### src/rtl/interpolator_pkg.sv
// Shared types and elaboration helpers for the interpolator_nx linear upsampler.
package interpolator_pkg;

    typedef enum logic [1:0] {
        PRIME = 2'd0,
        IDLE  = 2'd1,
        RUN   = 2'd2
    } state_t;

    localparam int DATA_W_MIN = 4;
    localparam int DATA_W_MAX = 16;
    localparam int RATIO_MIN  = 2;
    localparam int RATIO_MAX  = 256;
    localparam int COEF_W_MIN = 4;
    localparam int COEF_W_MAX = 16;

    // round(k * 2^coef_w / ratio), ties rounded up, in pure integer form
    function automatic int coef1(input int k, input int ratio, input int coef_w);
        return ((k << (coef_w + 1)) + ratio) / (2 * ratio);
    endfunction

endpackage

### src/rtl/interpolator_coef_rom.sv
// Constant phase-to-coefficient table: k -> {c0_k, c1_k}, with c0_k + c1_k = 2^COEF_W.
module interpolator_coef_rom
    import interpolator_pkg::*;
#(
    parameter int RATIO  = 10,
    parameter int COEF_W = 8,
    parameter int K_W    = $clog2(RATIO)
) (
    input  logic [K_W-1:0]  k,
    output logic [COEF_W:0] c0,
    output logic [COEF_W:0] c1
);

    logic [COEF_W:0] c1_tab [RATIO];

    for (genvar i = 0; i < RATIO; i++) begin : g_tab
        assign c1_tab[i] = (COEF_W + 1)'(coef1(i, RATIO, COEF_W));
    end

    assign c1 = c1_tab[k];
    assign c0 = (COEF_W + 1)'(1 << COEF_W) - c1;

endmodule

### src/rtl/interpolator_nx.sv
// Linear interpolating upsampler: RATIO outputs between consecutive input samples.
// Build option: define INTERPOLATOR_SIGNED_EN for two's-complement samples and arithmetic.
module interpolator_nx
    import interpolator_pkg::*;
#(
    parameter int DATA_W = 8,
    parameter int RATIO  = 10,
    parameter int COEF_W = 8
) (
    input  logic                     clk,
    input  logic                     reset_n,
    input  logic                     in_valid,
    output logic                     in_ready,
    input  logic [DATA_W-1:0]        in_data,
    output logic                     out_valid,
    input  logic                     out_ready,
    output logic [DATA_W-1:0]        out_data,
    output logic [$clog2(RATIO)-1:0] out_phase,
    output logic                     out_last,
    output state_t                   fsm_state
);

    localparam int K_W = $clog2(RATIO);
    localparam int PW  = DATA_W + COEF_W + 3;
    localparam logic [K_W-1:0]       K_LAST = K_W'(RATIO - 1);
    localparam logic signed [PW-1:0] HALF   = PW'(1 << (COEF_W - 1));

    if (DATA_W < DATA_W_MIN || DATA_W > DATA_W_MAX ||
        RATIO  < RATIO_MIN  || RATIO  > RATIO_MAX  ||
        COEF_W < COEF_W_MIN || COEF_W > COEF_W_MAX) begin : g_bad_param
        $error("interpolator_nx: parameter out of range");
    end

    // Valid/ready: a transfer happens on a rising edge where valid && ready are both high;
    // a held output (out_valid && !out_ready) freezes the whole block.
    state_t            state, state_n;
    logic [K_W-1:0]    k, k_n;
    logic [DATA_W-1:0] x0, x1;
    logic              live, stall, accept, issue;

    assign stall     = out_valid && !out_ready;
    assign fsm_state = state;

    always_comb begin
        state_n  = state;
        k_n      = k;
        in_ready = 1'b0;
        issue    = 1'b0;
        case (state)
            PRIME: begin
                in_ready = live && !stall;
                if (in_valid && in_ready) state_n = IDLE;
            end
            IDLE: begin
                in_ready = live && !stall;
                if (in_valid && in_ready) begin
                    state_n = RUN;
                    k_n     = '0;
                end
            end
            RUN: begin
                if (!stall) begin
                    issue = 1'b1;
                    if (k == K_LAST) begin
                        // A new sample on the final phase restarts the interval seamlessly
                        in_ready = 1'b1;
                        k_n      = '0;
                        state_n  = in_valid ? RUN : IDLE;
                    end else begin
                        k_n = k + 1'b1;
                    end
                end
            end
            default: state_n = PRIME;
        endcase
        accept = in_valid && in_ready;
    end

    always_ff @(posedge clk or negedge reset_n) begin
        if (!reset_n) begin
            state <= PRIME;
            k     <= '0;
            live  <= 1'b0;
            x0    <= '0;
            x1    <= '0;
        end else begin
            state <= state_n;
            k     <= k_n;
            live  <= 1'b1;
            if (accept) begin
                x0 <= x1;
                x1 <= in_data;
            end
        end
    end

    // Issue stage captures the phase together with its sample pair
    logic              iv;
    logic [K_W-1:0]    ik;
    logic [DATA_W-1:0] ix0, ix1;

    always_ff @(posedge clk or negedge reset_n) begin
        if (!reset_n) begin
            iv  <= 1'b0;
            ik  <= '0;
            ix0 <= '0;
            ix1 <= '0;
        end else if (!stall) begin
            iv  <= issue;
            ik  <= k;
            ix0 <= x0;
            ix1 <= x1;
        end
    end

    logic [COEF_W:0]       c0, c1;
    logic signed [PW-1:0]  x0e, x1e, c0e, c1e;

    interpolator_coef_rom #(
        .RATIO  (RATIO),
        .COEF_W (COEF_W),
        .K_W    (K_W)
    ) u_coef_rom (
        .k  (ik),
        .c0 (c0),
        .c1 (c1)
    );

`ifdef INTERPOLATOR_SIGNED_EN
    assign x0e = {{(PW - DATA_W){ix0[DATA_W-1]}}, ix0};
    assign x1e = {{(PW - DATA_W){ix1[DATA_W-1]}}, ix1};
`else
    assign x0e = {{(PW - DATA_W){1'b0}}, ix0};
    assign x1e = {{(PW - DATA_W){1'b0}}, ix1};
`endif
    assign c0e = {{(PW - COEF_W - 1){1'b0}}, c0};
    assign c1e = {{(PW - COEF_W - 1){1'b0}}, c1};

    logic                 pv;
    logic [K_W-1:0]       pk;
    logic signed [PW-1:0] p0, p1, sum;

    always_ff @(posedge clk or negedge reset_n) begin
        if (!reset_n) begin
            pv <= 1'b0;
            pk <= '0;
            p0 <= '0;
            p1 <= '0;
        end else if (!stall) begin
            pv <= iv;
            pk <= ik;
            p0 <= x0e * c0e;
            p1 <= x1e * c1e;
        end
    end

    assign sum = p0 + p1 + HALF;

    always_ff @(posedge clk or negedge reset_n) begin
        if (!reset_n) begin
            out_valid <= 1'b0;
            out_data  <= '0;
            out_phase <= '0;
            out_last  <= 1'b0;
        end else if (!stall) begin
            out_valid <= pv;
            out_data  <= DATA_W'(sum >>> COEF_W);
            out_phase <= pk;
            out_last  <= (pk == K_LAST);
        end
    end

endmodule

### config.mk
export PLATFORM = ihp-sg13g2
export DESIGN_NAME = interpolator_nx
export DESIGN_NICKNAME = d
export VERILOG_FILES = /design/src/rtl/interpolator_pkg.sv /design/src/rtl/interpolator_coef_rom.sv /design/src/rtl/interpolator_nx.sv
export SDC_FILE = /design/constraint.sdc
export NUM_CORES = 1
export LEC_CHECK = 0
export BUFFER_PORTS_ARGS = -buffer_cell sg13g2_buf_4
export CAP_MARGIN = 20
export CELL_PAD_IN_SITES_DETAIL_PLACEMENT = 0
export CELL_PAD_IN_SITES_GLOBAL_PLACEMENT = 1
export CORE_MARGIN = 17
export CORE_UTILIZATION = 51
export DETAILED_ROUTE_END_ITERATION = 10
export GPL_TIMING_DRIVEN = 0
export PLACE_DENSITY = 0.88
export REMOVE_ABC_BUFFERS = 1
export SLEW_MARGIN = 20
export SYNTH_ARGS = -nofsm -noshare
export SYNTH_HDL_FRONTEND = slang
export SYNTH_SLANG_ARGS = --single-unit
### constraint.sdc
create_clock -name clk -period 3.1 [get_ports clk]
set_clock_uncertainty 0.1 [all_clocks]
set_input_delay 0.155 -clock clk [delete_from_list [all_inputs] [get_ports clk]]
set_output_delay 0.155 -clock clk [all_outputs]
set_load 0.02 [all_outputs]
==> results of run 1 <==
-- tightest hold or removal path, cell delays in order --
cell and delay [ns]:
buf_4 0.07, nor2b_1 0.11, o21ai_1 0.11
-- flip-flops by register name, indices dropped and copies added, names as in the netlist, 8 cells and up --
name      flops
p1           16
ix1           8
ix0           8
p0           16
x0            8
out_data      8
x1            8
-- layer usage --
metal,up-vias,wire [um]
Metal1,6836,-
Metal2,6677,27540
Metal3,1148,26140
Metal4,87,8238
Metal5,-,654
-- through the flow --
stage | setup slack [ns] | setup TNS (ns) | hold WS (ns) | utilization | cell area [um2]
CTS | 0.0002636 | 0 | 0.09328 | 0.5609 | 24570
global route | -0.2432 | -2.712 | 0.1037 | 0.5892 | 25810
finish | -0.05097 | -0.2424 | 0.1048 | 0.5892 | 25810
floorplan | -0.7511 | -10.77 | 0.1506 | - | 20020
global placement | -2.275 | -54.09 | 0.1683 | 0.4663 | 20430
detailed placement | -1.208 | -20.57 | 0.1711 | 0.4981 | 21820
-- layout make-up --
class	instances	area, um2
fillers	2404	18000
clock inverters	1	5.443
repair buffers	447	4743
multi-input cells	1475	15340
clock buffers	17	749.3
flip-flops and latches	95	4663
inverters	50	301.2
tie cells	1	7.258
-- synth_stat cells (all sizes together) (54+ instances only) --
cell and number:
and2 59, nand2b 73, o21ai 218, a21oi 141, dfrbpq 95, nand2 196, a21o 54, a221oi 55
xnor2 111, buf 222, nor2 160, a22oi 58, nand3 58
-- layout by cell type, fill, tap and decap left out, drive strengths merged, types with 11 or more instances in the layout --
master and n:
nand2 196, nor3 43, nor2 160, inv 51, or2 33, mux2 50
nand4 15, o21ai 218, and2 59, and3 15, dfrbpq 95, xor2 50
xnor2 111, nand3 58, a21oi 141, a21o 54, buf 455, a221oi 55
a22oi 58, nand3b 11, nand2b 73, nor2b 50
-- worst max-delay path by stage --
stage / endpoint / slack, ns
5_1_grt: p1[12] / -0.24
3_3_place_gp: p1[12] / -2.28
4_1_cts: p0[10] / 0.0003
6_report: p0[15] / -0.05
3_5_place_dp: p1[12] / -1.21
2_1_floorplan: p1[12] / -0.75
-- kinds of logic after synthesis --
group | after synthesis | synth area share
simple gates | 736 | 0.2778
buf+inv | 272 | 0.1338
mux | 52 | 0.04339
xor+xnor | 161 | 0.1025
flops | 95 | 0.2042
other cells | 1 | 0.0003185
compound gates | 526 | 0.2379
-- repair_timing --
action,4_1_cts,5_1_grt
resized for setup,163,116
endpoints found under the hold margin,9,0
endpoints found under the setup margin,24,18
hold buffers,9,0
pin swaps,89,108
setup buffers,159,79
==> impl_metrics.prom, run 1 <==
# TYPE chip_impl_metric gauge
chip_impl_info{name="tightest_hold_check_type",value="input port to flip-flop"} 1
chip_impl_info{name="critical_path.startpoint_type",value="flip-flop"} 1
chip_impl_metric{name="critPathMaxStageDelay",unit="ns"} 0.24
chip_impl_metric{name="synth.lib_cells_used.distinct",unit=""} 43
chip_impl_metric{name="grt.overflow.total",unit=""} 0
chip_impl_metric{name="ff2ff_setup_slack",unit="ns"} -0.05
chip_impl_metric{name="netlist_area",unit="um2"} 22790
chip_impl_metric{name="chipHeight",unit="um"} 245.4
chip_impl_info{name="path_delay_family",value="buffers and inverters"} 1
chip_impl_info{name="timing.critical_path.slowest_stage_cell",value="a221oi_1"} 1
chip_impl_metric{name="setup_violations",unit=""} 7
chip_impl_metric{name="synth-seq-area-share",unit=""} 0.2042
chip_impl_info{name="startpoint",value="ix0[4]"} 1
chip_impl_metric{name="drt_first_iter_violations",unit=""} 1632
chip_impl_metric{name="timing.critical_path.buf_inv",unit=""} 8
chip_impl_metric{name="gp_congestion",unit=""} 0.5097
chip_impl_metric{name="clk_transition_reported_paths",unit="ns"} 0.03
chip_impl_metric{name="finalWorstPathRequiredPeriod",unit="ns"} 3.151
chip_impl_metric{name="antenna_cells",unit=""} 0
chip_impl_metric{name="detail_route.vias_per_cell",unit=""} 7.070
chip_impl_metric{name="placed_cells_incl_taps",unit=""} 1841
chip_impl_metric{name="postRouteWirelength",unit="um"} 62570
chip_impl_metric{name="post-route-worst-setup-slack",unit="ns"} -0.05097
chip_impl_info{name="crit_end_element",value="flip-flop"} 1
chip_impl_metric{name="std_cell_rows",unit=""} 55
chip_impl_metric{name="cts.sinks",unit=""} 95
chip_impl_info{name="violated_checks",value="max-fanout violations, negative setup slack"} 1
chip_impl_metric{name="firstDrtPassIters",unit=""} 5
chip_impl_metric{name="tapcell.inserted",unit=""} 0
chip_impl_metric{name="post-dp-hpwl",unit="um"} 44830
chip_impl_metric{name="clkLatencyLatePin",unit="ns"} 0.30
chip_impl_metric{name="final_net_count",unit=""} 2099
chip_impl_metric{name="syn_inst",unit=""} 1843
chip_impl_metric{name="htree_levels",unit=""} 4
chip_impl_metric{name="instances_no_fill",unit=""} 2086
chip_impl_metric{name="max-cap-violations",unit=""} 0
chip_impl_metric{name="grt.metal4_usage",unit=""} 0.01631
chip_impl_info{name="synth_ff_type",value="dfrbpq_1"} 1
chip_impl_metric{name="max-clock-path-buffers",unit=""} 2
chip_impl_metric{name="drv_slew",unit=""} 0
chip_impl_info{name="synth_top_cells_by_area",value="dfrbpq_1 20%, o21ai_1 8.7%, xnor2_1 7.1%, nand2_1 6.1%, a21oi_1 5.3%"} 1
chip_impl_info{name="cts-root-buf",value="buf_8"} 1
chip_impl_info{name="crit_path_cell_trace",value="buf_1 > buf_1 > inv_2 > a221oi_1 > buf_1 > buf_1 > buf_1 > nor2_1 > nor4_2 > a221oi_1 > a21oi_1 > xor2_1 > xnor2_1 > xor2_1 > a221oi_1 > buf_1 > nor2_1 > o21ai_1 > nand3_1 > buf_2 > a221oi_1"} 1
chip_impl_metric{name="ys.warnings.count",unit=""} 1
chip_impl_metric{name="crit_path_max_fanout",unit=""} 8
chip_impl_metric{name="area_growth_syn_to_layout",unit="%"} 13.25
chip_impl_metric{name="ant_nets",unit=""} 0
chip_impl_info{name="yosys.area.top_type",value="dfrbpq_1"} 1
chip_impl_metric{name="grt_max_degree",unit=""} 17
chip_impl_info{name="unrepaired_setup_endpoints_after_global_routing",value="yes"} 1
chip_impl_metric{name="grt_util_metal2",unit=""} 0.3019
chip_impl_metric{name="number_of_buffers_added_on_ports",unit=""} 28
chip_impl_info{name="cts_tree",value="done"} 1
chip_impl_metric{name="slew_headroom",unit=""} 0.8304
chip_impl_metric{name="worst_pin_slew",unit="ns"} 0.4253
chip_impl_metric{name="cts_made_buffers",unit=""} 17
chip_impl_metric{name="pin_count",unit=""} 29
chip_impl_metric{name="hold_viol_final",unit=""} 0
chip_impl_info{name="status",value="complete, but fails checks"} 1
chip_impl_info{name="hold-path-endpoint",value="p1[8]"} 1
chip_impl_metric{name="floorplan.die_area",unit="um2"} 60220
chip_impl_metric{name="vias",unit=""} 14750
chip_impl_metric{name="timing.critical_path.arrival",unit="ns"} 3.21
chip_impl_info{name="hold_path.startpoint",value="out_ready"} 1
chip_impl_metric{name="crit_cells",unit=""} 21
chip_impl_metric{name="worst_hold_path.num_cells",unit=""} 3
chip_impl_info{name="path_common_cell",value="buf_1"} 1
chip_impl_metric{name="yosysTopAreaCellShare",unit=""} 0.2042
chip_impl_metric{name="worst-endpoint-required",unit="ns"} 3.16
chip_impl_metric{name="layout-drive-gt1-share",unit=""} 0.1366
chip_impl_metric{name="floorplan.core_area",unit="um2"} 43810
chip_impl_metric{name="wire_length_of_the_first_global_routing_pass",unit="um"} 90270
chip_impl_metric{name="r2r.worst_path.cells",unit=""} 21
chip_impl_metric{name="syn_avg_cell_area",unit="um2"} 12.37
chip_impl_metric{name="use_metal3",unit=""} 0.1995
chip_impl_metric{name="max_fanout_violation_count",unit=""} 1
chip_impl_info{name="timing.rr.start",value="ix0[4]"} 1
chip_impl_info{name="timing.rr.end",value="p0[15]"} 1
chip_impl_metric{name="post_synthesis_register_bit_count",unit=""} 95
chip_impl_metric{name="chipWidth",unit="um"} 245.4
chip_impl_metric{name="route.detailed.drc",unit=""} 0
chip_impl_info{name="worst-setup-path-type",value="flip-flop to flip-flop"} 1
chip_impl_metric{name="final_min_period_over_clock_period",unit=""} 1.016
chip_impl_metric{name="first_global_vias",unit=""} 13260
chip_impl_metric{name="initial_antenna_violation_count",unit=""} 0
chip_impl_metric{name="achievable-frequency",unit="MHz"} 317.4
chip_impl_metric{name="initial_utilization",unit=""} 0.5203
chip_impl_metric{name="groute.usage.overall",unit=""} 0.1265
chip_impl_metric{name="wl_per_cell",unit="um"} 30.00
chip_impl_info{name="globalRoute.busiestLayer",value="Metal2"} 1
Power of run 1 is not shown: default switching activity piles up to over one toggle a cycle in this logic, so the estimate is an artifact.
==> run 2, diff against run 1 <==
CORE_UTILIZATION = 55   (was 51)
PLACE_DENSITY = 0.94   (was 0.88)
clock period = 3.9 ns   (was 3.1 ns; I/O delays follow)
==> run 2 against run 1 <==
The flow finishes with violations (max-fanout violations). Largest cell class unchanged. Register-to-register slack better by 0.23 ns. Global-route usage is 0.22 points higher. First-iteration DRC count shrank 11%. Wire length down 11%. Highest routed layer unchanged. Setup slack gained 0.23 ns. Clock-buffer cell count unchanged. Sequential cell count stayed put. Non-clock buffer count fell by 183. Die area is 6.3% lower. Final area fell by 11%.
==> impl_metrics.prom, run 2 (synthesis results as in run 1) <==
# TYPE chip_impl_metric gauge
chip_impl_info{name="timing.rr.end",value="p0[10]"} 1
chip_impl_info{name="critical_path.startpoint_type",value="flip-flop"} 1
chip_impl_metric{name="ant_nets",unit=""} 0
chip_impl_metric{name="area_taken_by_multi_input_logic_gates",unit="um2"} 15100
chip_impl_metric{name="setup_violations",unit=""} 0
chip_impl_info{name="worst_setup_path_endpoint",value="p0[10]"} 1
chip_impl_metric{name="grt.metal4_usage",unit=""} 0.01410
chip_impl_metric{name="wl_per_cell",unit="um"} 29.20
chip_impl_metric{name="number_of_buffers_added_on_ports",unit=""} 28
chip_impl_metric{name="tapcell.inserted",unit=""} 0
chip_impl_metric{name="drv_slew",unit=""} 0
chip_impl_info{name="biggest_registers_after_layout",value="p0 x16, p1 x16"} 1
chip_impl_info{name="timing.rr.start",value="ik[0]"} 1
chip_impl_metric{name="wire_length_of_the_first_global_routing_pass",unit="um"} 84740
chip_impl_metric{name="area_growth_syn_to_layout",unit="%"} 1.361
chip_impl_metric{name="std_cell_rows",unit=""} 53
chip_impl_metric{name="groute.usage.overall",unit=""} 0.1287
chip_impl_metric{name="worst_pin_slew",unit="ns"} 0.5385
chip_impl_metric{name="post-route-worst-setup-slack",unit="ns"} 0.1799
chip_impl_info{name="globalRoute.busiestLayer",value="Metal2"} 1
chip_impl_metric{name="hold_viol_final",unit=""} 0
chip_impl_metric{name="max_fanout_violation_count",unit=""} 1
chip_impl_metric{name="pin_count",unit=""} 29
chip_impl_metric{name="route.detailed.drc",unit=""} 0
chip_impl_metric{name="final_net_count",unit=""} 1916
chip_impl_metric{name="initial_antenna_violation_count",unit=""} 0
chip_impl_metric{name="timing.critical_path.arrival",unit="ns"} 3.79
chip_impl_info{name="violated_checks",value="max-fanout violations"} 1
chip_impl_metric{name="drt_first_iter_violations",unit=""} 1448
chip_impl_metric{name="htree_levels",unit=""} 4
chip_impl_metric{name="cts.sinks",unit=""} 95
chip_impl_metric{name="ff2ff_setup_slack",unit="ns"} 0.18
chip_impl_info{name="status",value="complete, but fails checks"} 1
chip_impl_metric{name="floorplan.die_area",unit="um2"} 56440
chip_impl_metric{name="r2r.worst_path.cells",unit=""} 20
chip_impl_info{name="worst-setup-path-type",value="flip-flop to flip-flop"} 1
chip_impl_metric{name="layout.filler_cells",unit=""} 2367
chip_impl_info{name="crit_end_element",value="flip-flop"} 1
chip_impl_metric{name="clk_transition_reported_paths",unit="ns"} 0.03
chip_impl_metric{name="metal3_length",unit="um"} 24530
chip_impl_metric{name="finalWorstPathRequiredPeriod",unit="ns"} 3.720
chip_impl_metric{name="final_min_period_over_clock_period",unit=""} 0.9539
chip_impl_metric{name="initial_utilization",unit=""} 0.5603
chip_impl_metric{name="grt.overflow.total",unit=""} 0
chip_impl_info{name="final_cell_mix",value="218 x o21ai_1, 192 x nand2_1, 191 x buf_1"} 1
chip_impl_metric{name="worst-endpoint-required",unit="ns"} 3.97
chip_impl_metric{name="firstDrtPassIters",unit=""} 5
chip_impl_metric{name="first_global_vias",unit=""} 12600
chip_impl_info{name="tightest_hold_check_type",value="input port to flip-flop"} 1
chip_impl_metric{name="wl_metal4",unit="um"} 6194
chip_impl_metric{name="chipHeight",unit="um"} 237.6
chip_impl_metric{name="gp_congestion",unit=""} 0.5250
chip_impl_info{name="cts-root-buf",value="buf_8"} 1
chip_impl_metric{name="use_metal3",unit=""} 0.2074
chip_impl_metric{name="chipWidth",unit="um"} 237.6
chip_impl_metric{name="detailedPlace.worstSlack",unit="ns"} -0.2885
chip_impl_metric{name="clkLatencyLatePin",unit="ns"} 0.30
chip_impl_metric{name="antenna_cells",unit=""} 0
chip_impl_metric{name="postRouteWirelength",unit="um"} 55570
chip_impl_metric{name="floorplan.core_area",unit="um2"} 40680
chip_impl_metric{name="layout-drive-gt1-share",unit=""} 0.06569
chip_impl_info{name="cts_tree",value="done"} 1
chip_impl_metric{name="max-clock-path-buffers",unit=""} 2
chip_impl_metric{name="routedLengthmetal2",unit="um"} 24010
chip_impl_info{name="startpoint",value="ik[0]"} 1
chip_impl_metric{name="seq_area",unit="um2"} 4658
chip_impl_metric{name="grt_max_degree",unit=""} 17
chip_impl_metric{name="grt_util_metal2",unit=""} 0.2994
chip_impl_metric{name="achievable-frequency",unit="MHz"} 268.8
chip_impl_metric{name="crit_path_max_fanout",unit=""} 8
chip_impl_metric{name="max-cap-violations",unit=""} 0
chip_impl_metric{name="detail_route.vias_per_cell",unit=""} 7.167
chip_impl_metric{name="post-dp-hpwl",unit="um"} 43740
chip_impl_metric{name="cts_made_buffers",unit=""} 17
chip_impl_metric{name="slew_headroom",unit=""} 0.7852
chip_impl_metric{name="vias",unit=""} 13640
chip_impl_info{name="layout.cells.most_common",value="o21ai_1"} 1
==> run 2: worst min path at each step <==
stage,startpoint,endpoint,slack [ns],cells after the start
2_1_floorplan,x0[0],ix0[0],0.16,2
3_3_place_gp,x0[0],ix0[0],0.17,2
3_5_place_dp,x0[7],ix0[7],0.18,2
4_1_cts,in_data[0],x1[0],0.007,2
5_1_grt,in_data[0],x1[0],0.0007,2
6_report,in_data[0],x1[0],0.007,2
==> run 2: metal layers <==
metal,up-vias,share of wire
Metal5,-,0.015
Metal4,86,0.11
Metal3,914,0.44
Metal2,6179,0.43
Metal1,6459,-
==> run 2: timing repair <==
item | in CTS | in global routing
setup buffers | 11 | 31
pin swaps | 7 | 20
resized for setup | 8 | 22
cloned | 0 | 0
endpoints found under the setup margin | 13 | 15
hold endpoints to repair | 8 | 0
hold buffers | 8 | 0
==> run 2: worst max-delay path, stage by stage (launching register included) <==
cell	delay, ns
dfrbpq_1	0.25
buf_1	0.19
buf_2	0.17
nor2b_2	0.13
buf_1	0.15
buf_2	0.20
xnor2_1	0.17
buf_4	0.12
nor3_2	0.13
nand2b_2	0.14
xor2_1	0.18
xor2_1	0.27
xnor2_1	0.29
xor2_1	0.18
xnor2_1	0.17
nand4_1	0.19
and3_2	0.16
o21ai_1	0.11
a21oi_2	0.08
xnor2_1	0.10
o21ai_1	0.09
==> run 2: stage by stage <==
| step | cells | hold WS, ns | util | instance area [um2] | setup TNS, ns |
|---|---|---|---|---|---|
| after global placement | 1649 | 0.1700 | 0.5022 | 20430 | -25.26 |
| after detailed placement | 1839 | 0.1794 | 0.5361 | 21810 | -2.957 |
| after floorplan | 1621 | 0.1626 | - | 20020 | 0 |
| after global routing | 1903 | 0.0006606 | 0.5680 | 23100 | -0.08336 |
| final | 1903 | 0.007475 | 0.5680 | 23100 | 0 |
| after CTS | 1875 | 0.006726 | 0.5605 | 22800 | -0.01981 |
==> run 2: area by class of cell <==
type	instances	share of cell area
Multi-Input combinational cell	1475	0.6537
Sequential cell	95	0.2016
Timing Repair Buffer	264	0.09958
Clock buffer	17	0.03244
Inverter	50	0.01217
Tie cell	1	0.0003141
Clock inverter	1	0.0002356
Power of run 2 is left out for the same reason.
==> run 3, diff against run 2 <==
CORE_ASPECT_RATIO = 0.6   (was not set)
CORE_UTILIZATION = 54   (was 55)
PLACE_DENSITY = 0.92   (was 0.94)
RECOVER_POWER = 100   (was not set)
SYNTH_HIERARCHICAL = 1   (was not set)
==> run 3 against run 2 <==
The flow finishes with violations (max-fanout violations, negative setup slack). Critical path type unchanged. Non-clock buffer count grew 25. Largest cell class unchanged. Wire length shrank 25%. Setup slack lost 0.34 ns. First-iteration DRC count shrank 50%. Via count shrank 22%. Clock-buffer cell count is the same. Die area shrank 13%. Area after synthesis shrank 18%. Worst hold slack gained 0.18 ns. Critical path depth grew 13.
==> impl_metrics.prom, run 3 <==
# TYPE chip_impl_metric gauge
chip_impl_info{name="status",value="complete, but fails checks"} 1
chip_impl_info{name="violated_checks",value="max-fanout violations, negative setup slack"} 1
chip_impl_metric{name="clk_transition_reported_paths",unit="ns"} 0.03
chip_impl_metric{name="first_global_vias",unit=""} 10250
chip_impl_metric{name="chipWidth",unit="um"} 274.5
chip_impl_metric{name="syn_avg_cell_area",unit="um2"} 12.72
chip_impl_metric{name="critPathMaxStageDelay",unit="ns"} 0.24
chip_impl_metric{name="achievable-frequency",unit="MHz"} 246.1
chip_impl_info{name="layout.cells.most_common",value="buf_1"} 1
chip_impl_metric{name="pin_count",unit=""} 29
chip_impl_metric{name="layout-drive-gt1-share",unit=""} 0.06851
chip_impl_metric{name="max-cap-violations",unit=""} 0
chip_impl_metric{name="hold_viol_final",unit=""} 0
chip_impl_metric{name="post-route-worst-setup-slack",unit="ns"} -0.1631
chip_impl_metric{name="ys.warnings.count",unit=""} 4
chip_impl_info{name="cts_tree",value="done"} 1
chip_impl_metric{name="grt_max_degree",unit=""} 17
chip_impl_metric{name="wire_length_of_the_first_global_routing_pass",unit="um"} 64860
chip_impl_info{name="path_common_cell",value="o21ai_1"} 1
chip_impl_metric{name="max-clock-path-buffers",unit=""} 2
chip_impl_metric{name="post-dp-hpwl",unit="um"} 30100
chip_impl_metric{name="final_net_count",unit=""} 1677
chip_impl_metric{name="route.detailed.drc",unit=""} 0
chip_impl_metric{name="initial_utilization",unit=""} 0.5581
chip_impl_metric{name="wl_per_cell",unit="um"} 24.99
chip_impl_metric{name="max_fanout_violation_count",unit=""} 1
chip_impl_info{name="synth_ff_type",value="dfrbpq_1"} 1
chip_impl_metric{name="layout.filler_cells",unit=""} 1753
chip_impl_info{name="tightest_hold_check_type",value="flip-flop to flip-flop"} 1
chip_impl_metric{name="htree_levels",unit=""} 4
chip_impl_metric{name="cts.sinks",unit=""} 95
chip_impl_metric{name="drv_slew",unit=""} 0
chip_impl_metric{name="setup_violations",unit=""} 1
chip_impl_metric{name="std_cell_rows",unit=""} 37
chip_impl_metric{name="worst-endpoint-required",unit="ns"} 3.97
chip_impl_metric{name="timing.critical_path.arrival",unit="ns"} 4.13
chip_impl_metric{name="antenna_cells",unit=""} 0
chip_impl_info{name="final_cell_mix",value="228 x buf_1, 225 x nand2_1, 168 x xnor2_1"} 1
chip_impl_metric{name="netlist_area",unit="um2"} 18730
chip_impl_metric{name="slew_headroom",unit=""} 0.8553
chip_impl_metric{name="post_synthesis_register_bit_count",unit=""} 95
chip_impl_metric{name="final_min_period_over_clock_period",unit=""} 1.042
chip_impl_metric{name="area_taken_by_multi_input_logic_gates",unit="um2"} 12900
chip_impl_metric{name="area_growth_syn_to_layout",unit="%"} 13.13
chip_impl_metric{name="tapcell.inserted",unit=""} 0
chip_impl_metric{name="groute.usage.overall",unit=""} 0.1087
chip_impl_metric{name="floorplan.core_area",unit="um2"} 33570
chip_impl_metric{name="number_of_buffers_added_on_ports",unit=""} 28
chip_impl_metric{name="instances_no_fill",unit=""} 1664
chip_impl_info{name="crit_end_element",value="flip-flop"} 1
chip_impl_metric{name="gp_congestion",unit=""} 0.4708
chip_impl_info{name="synth_top_cells_by_area",value="dfrbpq_1 25%, xnor2_1 13%, nand2_1 9.0%, o21ai_1 7.9%, xor2_1 5.0%"} 1
chip_impl_metric{name="finalWorstPathRequiredPeriod",unit="ns"} 4.063
chip_impl_metric{name="postRouteWirelength",unit="um"} 41590
chip_impl_metric{name="vias",unit=""} 10710
chip_impl_info{name="yosys.area.top_type",value="dfrbpq_1"} 1
chip_impl_metric{name="crit_path_max_fanout",unit=""} 8
chip_impl_metric{name="placed_cells_incl_taps",unit=""} 1513
chip_impl_metric{name="detail_route.vias_per_cell",unit=""} 6.433
chip_impl_metric{name="syn_inst",unit=""} 1473
chip_impl_info{name="worst-setup-path-type",value="flip-flop to flip-flop"} 1
chip_impl_metric{name="floorplan.die_area",unit="um2"} 48930
chip_impl_info{name="timing.critical_path.slowest_stage_cell",value="nor4_2"} 1
chip_impl_info{name="cts-root-buf",value="buf_8"} 1
chip_impl_metric{name="seq_area",unit="um2"} 4661
chip_impl_metric{name="initial_antenna_violation_count",unit=""} 0
chip_impl_metric{name="cts_made_buffers",unit=""} 17
chip_impl_metric{name="synth.lib_cells_used.distinct",unit=""} 41
chip_impl_metric{name="final.setup.tns",unit="ns"} -0.1631
chip_impl_info{name="biggest_registers_after_layout",value="p0 x16, p1 x16"} 1
chip_impl_metric{name="ant_nets",unit=""} 0
chip_impl_metric{name="worst_pin_slew",unit="ns"} 0.3629
chip_impl_info{name="synth_most_common_cell",value="nand2_1"} 1
chip_impl_metric{name="grt.overflow.total",unit=""} 0
chip_impl_metric{name="firstDrtPassIters",unit=""} 7
chip_impl_metric{name="chipHeight",unit="um"} 178.3
chip_impl_info{name="critical_path.startpoint_type",value="flip-flop"} 1
chip_impl_metric{name="synth-seq-area-share",unit=""} 0.2484
chip_impl_metric{name="drt_first_iter_violations",unit=""} 731
chip_impl_metric{name="clkLatencyLatePin",unit="ns"} 0.30
chip_impl_metric{name="yosysTopAreaCellShare",unit=""} 0.2484
chip_impl_metric{name="detailedPlace.worstSlack",unit="ns"} -1.121
chip_impl_info{name="netlist_top_cells_count",value="233 x nand2_1, 168 x xnor2_1, 163 x o21ai_1"} 1
chip_impl_metric{name="fin_hold_ws",unit="ns"} 0.1833
chip_impl_info{name="unrepaired_setup_endpoints_after_global_routing",value="yes"} 1
==> run 3: changes by cell type after synthesis, moves of 22 or more <==
cell	before	now
xnor2_1	111	168
o21ai_1	218	163
nand2_1	192	233
a221oi_1	55	16
nand2b_1	71	32
nor2_1	155	118
a21oi_1	132	96
a22oi_1	58	28
buf_2	56	28
buf_1	100	73
buf_8	30	4
nand3_1	58	33
a21o_1	52	30
==> run 3: worst paths after layout <==
path / start / to / slack [ns] / cells after the start
setup reg to reg: ik[2] / p0[15] / -0.16 / 33
setup / recovery: ik[2] / p0[15] / -0.16 / 33
hold / removal: out_data[6] / out_data[6] / 0.18 / 2
max in group asynchronous: reset_n / out_phase[0] / 2.59 / 5
min in group asynchronous: reset_n / ix1[0] / 0.42 / 3
hold reg to reg: out_data[6] / out_data[6] / 0.18 / 2
==> run 3: cell type report <==
cell class	instances	share of cell area
inverters	30	0.007790
tie cells	2	0.0006849
flip-flops and latches	95	0.2199
clock inverters	1	0.0002568
multi-input cells	1230	0.6085
repair buffers	289	0.1275
clock buffers	17	0.03536
==> run 3: kinds of logic (layout without fill, tap and decap cells) <==
logic type / count (synthesis) / in the layout / synth area share
AO/OA/AOI/OAI: 336 / 336 / 0.1767
XOR/XNOR: 233 / 233 / 0.1805
buffers and inverters: 146 / 337 / 0.06906
flip-flops: 95 / 95 / 0.2484
multiplexers: 53 / 53 / 0.05143
other: 2 / 2 / 0.0007749
AND/OR/NAND/NOR: 608 / 608 / 0.2730
==> run 3: metrics by stage <==
stage / cell area (um2) / utilization
finish: 21190 / 0.6314
global placement: 18010 / 0.5365
detailed placement: 18940 / 0.5642
CTS: 20650 / 0.6152
global route: 21190 / 0.6314
floorplan: 17600 / -
==> run 3: worst max-delay path, delay by kind of cell, from the launching register on <==
| kind | cells | cell delay [ns] |
|---|---|---|
| buf+inv | 10 | 1.01 |
| simple gates | 11 | 1.30 |
| mux | 1 | 0.14 |
| compound gates | 7 | 0.70 |
| flops | 1 | 0.19 |
| xor+xnor | 4 | 0.47 |
==> run 3: per-layer routing <==
layer | track usage | wire [um] | part of all wire
Metal5 | 0 | 154 | 0.0037
Metal3 | 0.1831 | 19140 | 0.46
Metal2 | 0.2569 | 19340 | 0.47
Metal4 | 0.004089 | 2954 | 0.071
==> run 3: what timing repair did <==
item,4_1_cts,5_1_grt
resized for setup,60,38
hold buffers,9,0
setup buffers,75,57
endpoints found under the setup margin,15,10
pin swaps,54,56
endpoints found under the hold margin,9,0
Power of run 3 is left out for the same reason.
